`src/rtl/spi_master_ctrl.sv`:
```
// Transaction sequencer and round-robin arbiter for two clients of spi_master.
// Drives start/load/read through load, 8-bit shift and read-back, one CS per client.
module spi_master_ctrl #(
  parameter int unsigned GAP_CYCLES = 2
) (
  input  logic       clk_i,
  input  logic       rst_i,
  input  logic [1:0] req_i,
  input  logic [7:0] req0_data_i,
  input  logic [7:0] req1_data_i,
  output logic [1:0] gnt_o,
  output logic [1:0] rsp_valid_o,
  output logic [7:0] rsp_data_o,
  output logic       busy_o,
  output logic [1:0] cs_n_o,
  output logic       spi_start_o,
  output logic       spi_load_o,
  output logic       spi_read_o,
  output logic [7:0] spi_data_o,
  input  logic [7:0] spi_data_i
);

  // Wide enough for GAP_CYCLES, and at least one bit when GAP_CYCLES is 0.
  localparam int unsigned GW = $clog2(GAP_CYCLES + 2);

  typedef enum logic [2:0] {
    S_IDLE,
    S_LOAD,
    S_SHIFT,
    S_LATCH,
    S_CAPTURE,
    S_DONE,
    S_GAP
  } state_t;

  state_t          state_q, state_d;
  logic [2:0]      bit_cnt_q;
  logic [GW-1:0]   gap_cnt_q;
  logic            last_q;
  logic            sel_q;
  logic            gnt_idx;

  assign busy_o = (state_q != S_IDLE);

  // Round-robin: with both requesting, the client that was not granted last wins.
  always_comb begin
    gnt_o   = '0;
    gnt_idx = 1'b0;
    if (state_q == S_IDLE && gap_cnt_q == '0) begin
      case (req_i)
        2'b01:   begin gnt_o = 2'b01; gnt_idx = 1'b0; end
        2'b10:   begin gnt_o = 2'b10; gnt_idx = 1'b1; end
        2'b11:   begin
          gnt_idx = ~last_q;
          gnt_o   = last_q ? 2'b01 : 2'b10;
        end
        default: begin gnt_o = '0; gnt_idx = 1'b0; end
      endcase
    end
  end

  always_comb begin
    state_d     = state_q;
    spi_start_o = 1'b0;
    spi_load_o  = 1'b0;
    spi_read_o  = 1'b0;
    cs_n_o      = '1;
    rsp_valid_o = '0;
    case (state_q)
      S_IDLE: begin
        if (gnt_o != '0) state_d = S_LOAD;
      end
      S_LOAD: begin
        spi_start_o    = 1'b1;
        spi_load_o     = 1'b1;
        cs_n_o[sel_q]  = 1'b0;
        state_d        = S_SHIFT;
      end
      S_SHIFT: begin
        spi_start_o    = 1'b1;
        cs_n_o[sel_q]  = 1'b0;
        if (bit_cnt_q == 3'd7) state_d = S_LATCH;
      end
      S_LATCH: begin
        spi_start_o    = 1'b1;
        spi_read_o     = 1'b1;
        cs_n_o[sel_q]  = 1'b0;
        state_d        = S_CAPTURE;
      end
      S_CAPTURE: begin
        spi_read_o     = 1'b1;
        cs_n_o[sel_q]  = 1'b0;
        state_d        = S_DONE;
      end
      S_DONE: begin
        rsp_valid_o[sel_q] = 1'b1;
        state_d = (GAP_CYCLES > 0) ? S_GAP : S_IDLE;
      end
      S_GAP: begin
        if (gap_cnt_q == GW'(1)) state_d = S_IDLE;
      end
      default: state_d = S_IDLE;
    endcase
  end

  always_ff @(posedge clk_i or posedge rst_i) begin
    if (rst_i) begin
      state_q    <= S_IDLE;
      bit_cnt_q  <= '0;
      gap_cnt_q  <= '0;
      last_q     <= 1'b1;
      sel_q      <= 1'b0;
      spi_data_o <= '0;
      rsp_data_o <= '0;
    end else begin
      state_q   <= state_d;
      bit_cnt_q <= (state_q == S_SHIFT) ? bit_cnt_q + 3'd1 : 3'd0;
      if (gnt_o != '0) begin
        last_q     <= gnt_idx;
        sel_q      <= gnt_idx;
        spi_data_o <= gnt_idx ? req1_data_i : req0_data_i;
      end
      if (state_q == S_CAPTURE) rsp_data_o <= spi_data_i;
      // Counter is loaded in DONE and reaches 0 on the last GAP cycle.
      if (state_q == S_DONE)       gap_cnt_q <= GW'(GAP_CYCLES);
      else if (gap_cnt_q != '0)    gap_cnt_q <= gap_cnt_q - GW'(1);
    end
  end

endmodule

```
`config.mk`:
```
export PLATFORM = ihp-sg13g2
export DESIGN_NAME = spi_master_ctrl
export DESIGN_NICKNAME = d
export VERILOG_FILES = /design/src/rtl/spi_master_ctrl.sv
export SDC_FILE = /design/constraint.sdc
export NUM_CORES = 1
export LEC_CHECK = 0
export ABC_AREA = 1
export BUFFER_PORTS_ARGS = -buffer_cell sg13g2_buf_4
export CAP_MARGIN = 0
export CORE_MARGIN = 18
export CORE_UTILIZATION = 50
export CTS_BUF_LIST = sg13g2_buf_2 sg13g2_buf_4 sg13g2_buf_8
export DETAILED_ROUTE_END_ITERATION = 12
export PLACE_DENSITY = 0.81
export SLEW_MARGIN = 10
export SYNTH_ARGS = -nofsm -noshare
export SYNTH_HDL_FRONTEND = slang
export SYNTH_SLANG_ARGS = --single-unit
```
`constraint.sdc`:
```
create_clock -name clk_i -period 1.4 [get_ports clk_i]
set_input_delay 0.14 -clock clk_i [delete_from_list [all_inputs] [get_ports clk_i]]
set_output_delay 0.14 -clock clk_i [all_outputs]
set_load 0.05 [all_outputs]
```
==> results.ini <==
[worst_setup_path]
crit_fanout = 5
cp.required_ns = 1.26
crit_path_start = state_q[2]
startpoint_type = flop
path_class = reg2out
cp-end-kind = output port
rr_startpoint = state_q[0]
arrival_ns = 1.09

[outcome]
status = finished clean

[detailed_routing]
drc = 0
first_pass_iters = 4
wl_um = 4740
vias = 1090
drt_iter0_markers = 67
wire_per_inst_um = 22.8
viasPerCell = 5.24
ant_nets = 0

[finish]
antenna_cells = 0
area_growth_pct = 36.1
nNetsFinal = 236
final_util_pct = 72.7
drive_gt1_share_pct = 31.7
final_cells = 208

[place]
preCtsSetupSlack_ns = 0.345
dpl.cell_count = 201
io_buffers = 53
hpwl_um = 3970
gp_congestion = 0.559

[synthesis]
netlist_area_um2 = 2340
synth_area_leaders = dfrbpq_1 54%, nand2_1 7.1%, mux2_1 6.2%, inv_1 4.7%, nand3b_1 4.3%
yosys_warnings = 1
synth.avg_cell_area_um2 = 16.5
yosys.area.top_type = dfrbpq_1
yosys.area.top_type_share_pct = 54.4
ys_ff_latch = 26
synth_nets = 170
ys_seq_area_share_pct = 54.4
syn_inst = 142
synthDistinctLibCells = 21

[pwr]
p_per_area_nw_per_um2 = 1100
leakage_nw = 99.9
total_power_w = 0.00351
peakVddDrop_mv = 8.37

[timing]
fin_setup_tns_ns = 0
fin_ws_ns = 0.170
fanout_violations = 0
fmax_mhz = 813
setup_violations = 0
period_share_pct = 87.8
fin_skew_ns = 0.00868
worstMarginPinSlew_ns = 0.215
period_minus_slack_ns = 1.23
rsz0062_at_grt = false
drv_slew = 0
max_slew_margin_pct = 91.4
hold_violations = 0

[die]
pin_count = 54
initial_utilization_pct = 53.4
row_count = 17
die_area_um2 = 10900
chipHeight_um = 104
coreArea_um2 = 4380
well_tap_count = 0
die_x_um = 104

[global_routing]
grt_overflow_total = 0
grt_max_degree = 9
track_usage_pct = 6.60
antenna_found_initial = 0
grt_pass1_wl_um = 7860
grt_pass1_vias = 1216

[clock_network]
tritoncts.num_buffers = 5
clk_latency_ns = 0.21
cts_tree = built
cts.clk_slew.worst_paths_ns = 0.08
cts_resized = 0
h-tree-depth = 2
cts_setup_buffers = 0
root_buffer = buf_2
cts_sinks = 26
cts_hold_buf = 0
cts_max_path_buffers = 2

[min_path]
min-delay-start = spi_data_i[7]
min_path_type = in2reg

[job]
cap_violations = 0

[layout make-up]
cell class / instances / area (um2)
Multi-Input combinational cell: 93 / 913
Inverter: 20 / 109
Fill cell: 207 / 1190
Clock inverter: 2 / 10.9
Clock buffer: 5 / 45.4
Sequential cell: 26 / 1270
Timing Repair Buffer: 62 / 835
[worst max-delay path, stage by stage, from the launching register on]
cell	delay (ns)
dfrbpq_1	0.25
inv_1	0.11
nor3_1	0.15
inv_1	0.12
nor2_1	0.10
buf_4	0.15
[where the power goes]
group          internal, W  switching (W)
clock network    0.0000762       0.000150
logic             0.000645        0.00104
registers          0.00146       0.000134
total              0.00218        0.00133
[kinds of logic (layout without fill, tap and decap cells)]
| family | count (synthesis) | after routing | share of synthesized area (%) |
|---|---|---|---|
| compound gates | 12 | 12 | 5.27 |
| buf+inv | 23 | 89 | 6.59 |
| mux | 8 | 8 | 6.20 |
| flops | 26 | 26 | 54.4 |
| simple gates | 73 | 73 | 27.5 |
[worst paths after layout]
kind | end | slack (ns) | depth (start not counted)
worst max-delay path | rsp_valid_o[0] | 0.17 | 5
worst min-delay path | rsp_data_o[7] | 0.12 | 2
worst max register to register | spi_data_o[2] | 0.32 | 8
worst min register to register | bit_cnt_q[0] | 0.28 | 1
max in group asynchronous | gap_cnt_q[1] | 0.84 | 3
min in group asynchronous | rsp_data_o[5] | 0.29 | 2
[per-stage QoR]
step / hold slack [ns] / cell area (um2)
final: 0.118 / 3190
after global routing: 0.0818 / 3190
after floorplan: 0.245 / 2340
after global placement: 0.254 / 3130
after CTS: 0.105 / 3190
after detailed placement: 0.266 / 3130
[flip-flops by register name, summed over array words and instances, names as in the netlist]
signal / cells
bit_cnt_q: 3
gap_cnt_q: 2
last_q: 1
rsp_data_o: 8
sel_q: 1
spi_data_o: 8
state_q: 3
[synthesized netlist by cell type]
cell type / n
nor2b_1: 1
nand2_1: 23
nand3_1: 10
nor2_2: 1
a21oi_1: 4
a21oi_2: 2
nor2_1: 12
nand2b_1: 7
inv_1: 20
buf_1: 1
buf_4: 1
nor2b_2: 1
nand2b_2: 1
o21ai_1: 5
nand2_2: 3
nor3_1: 6
mux2_1: 8
buf_8: 1
nand3b_1: 8
dfrbpq_1: 26
a21o_1: 1
[layout by cell type, fill, tap and decap left out]
cell type and n:
nand2b_2 1, nor2_1 12, nand2_1 23, buf_2 5, mux2_1 8, nand3_1 10, nor2b_2 1, buf_4 53
a21oi_2 2, nor3_1 6, nor2_2 1, nand2b_1 7, nor2b_1 1, a21oi_1 4, nand3b_1 8, inv_1 22
a21o_1 1, dfrbpq_1 26, o21ai_1 5, buf_1 9, nand2_2 3
[layer usage]
layer | up-vias | wire, um | GRT usage, % | share of wire (%)
Metal4 | 0 | 55 | 0 | 1.2
Metal3 | 12 | 2250 | 10.7 | 48
Metal1 | 604 | - | - | -
Metal5 | - | 0 | 0 | 0
Metal2 | 474 | 2430 | 16.5 | 51
Power figures use the tool's default switching activity.
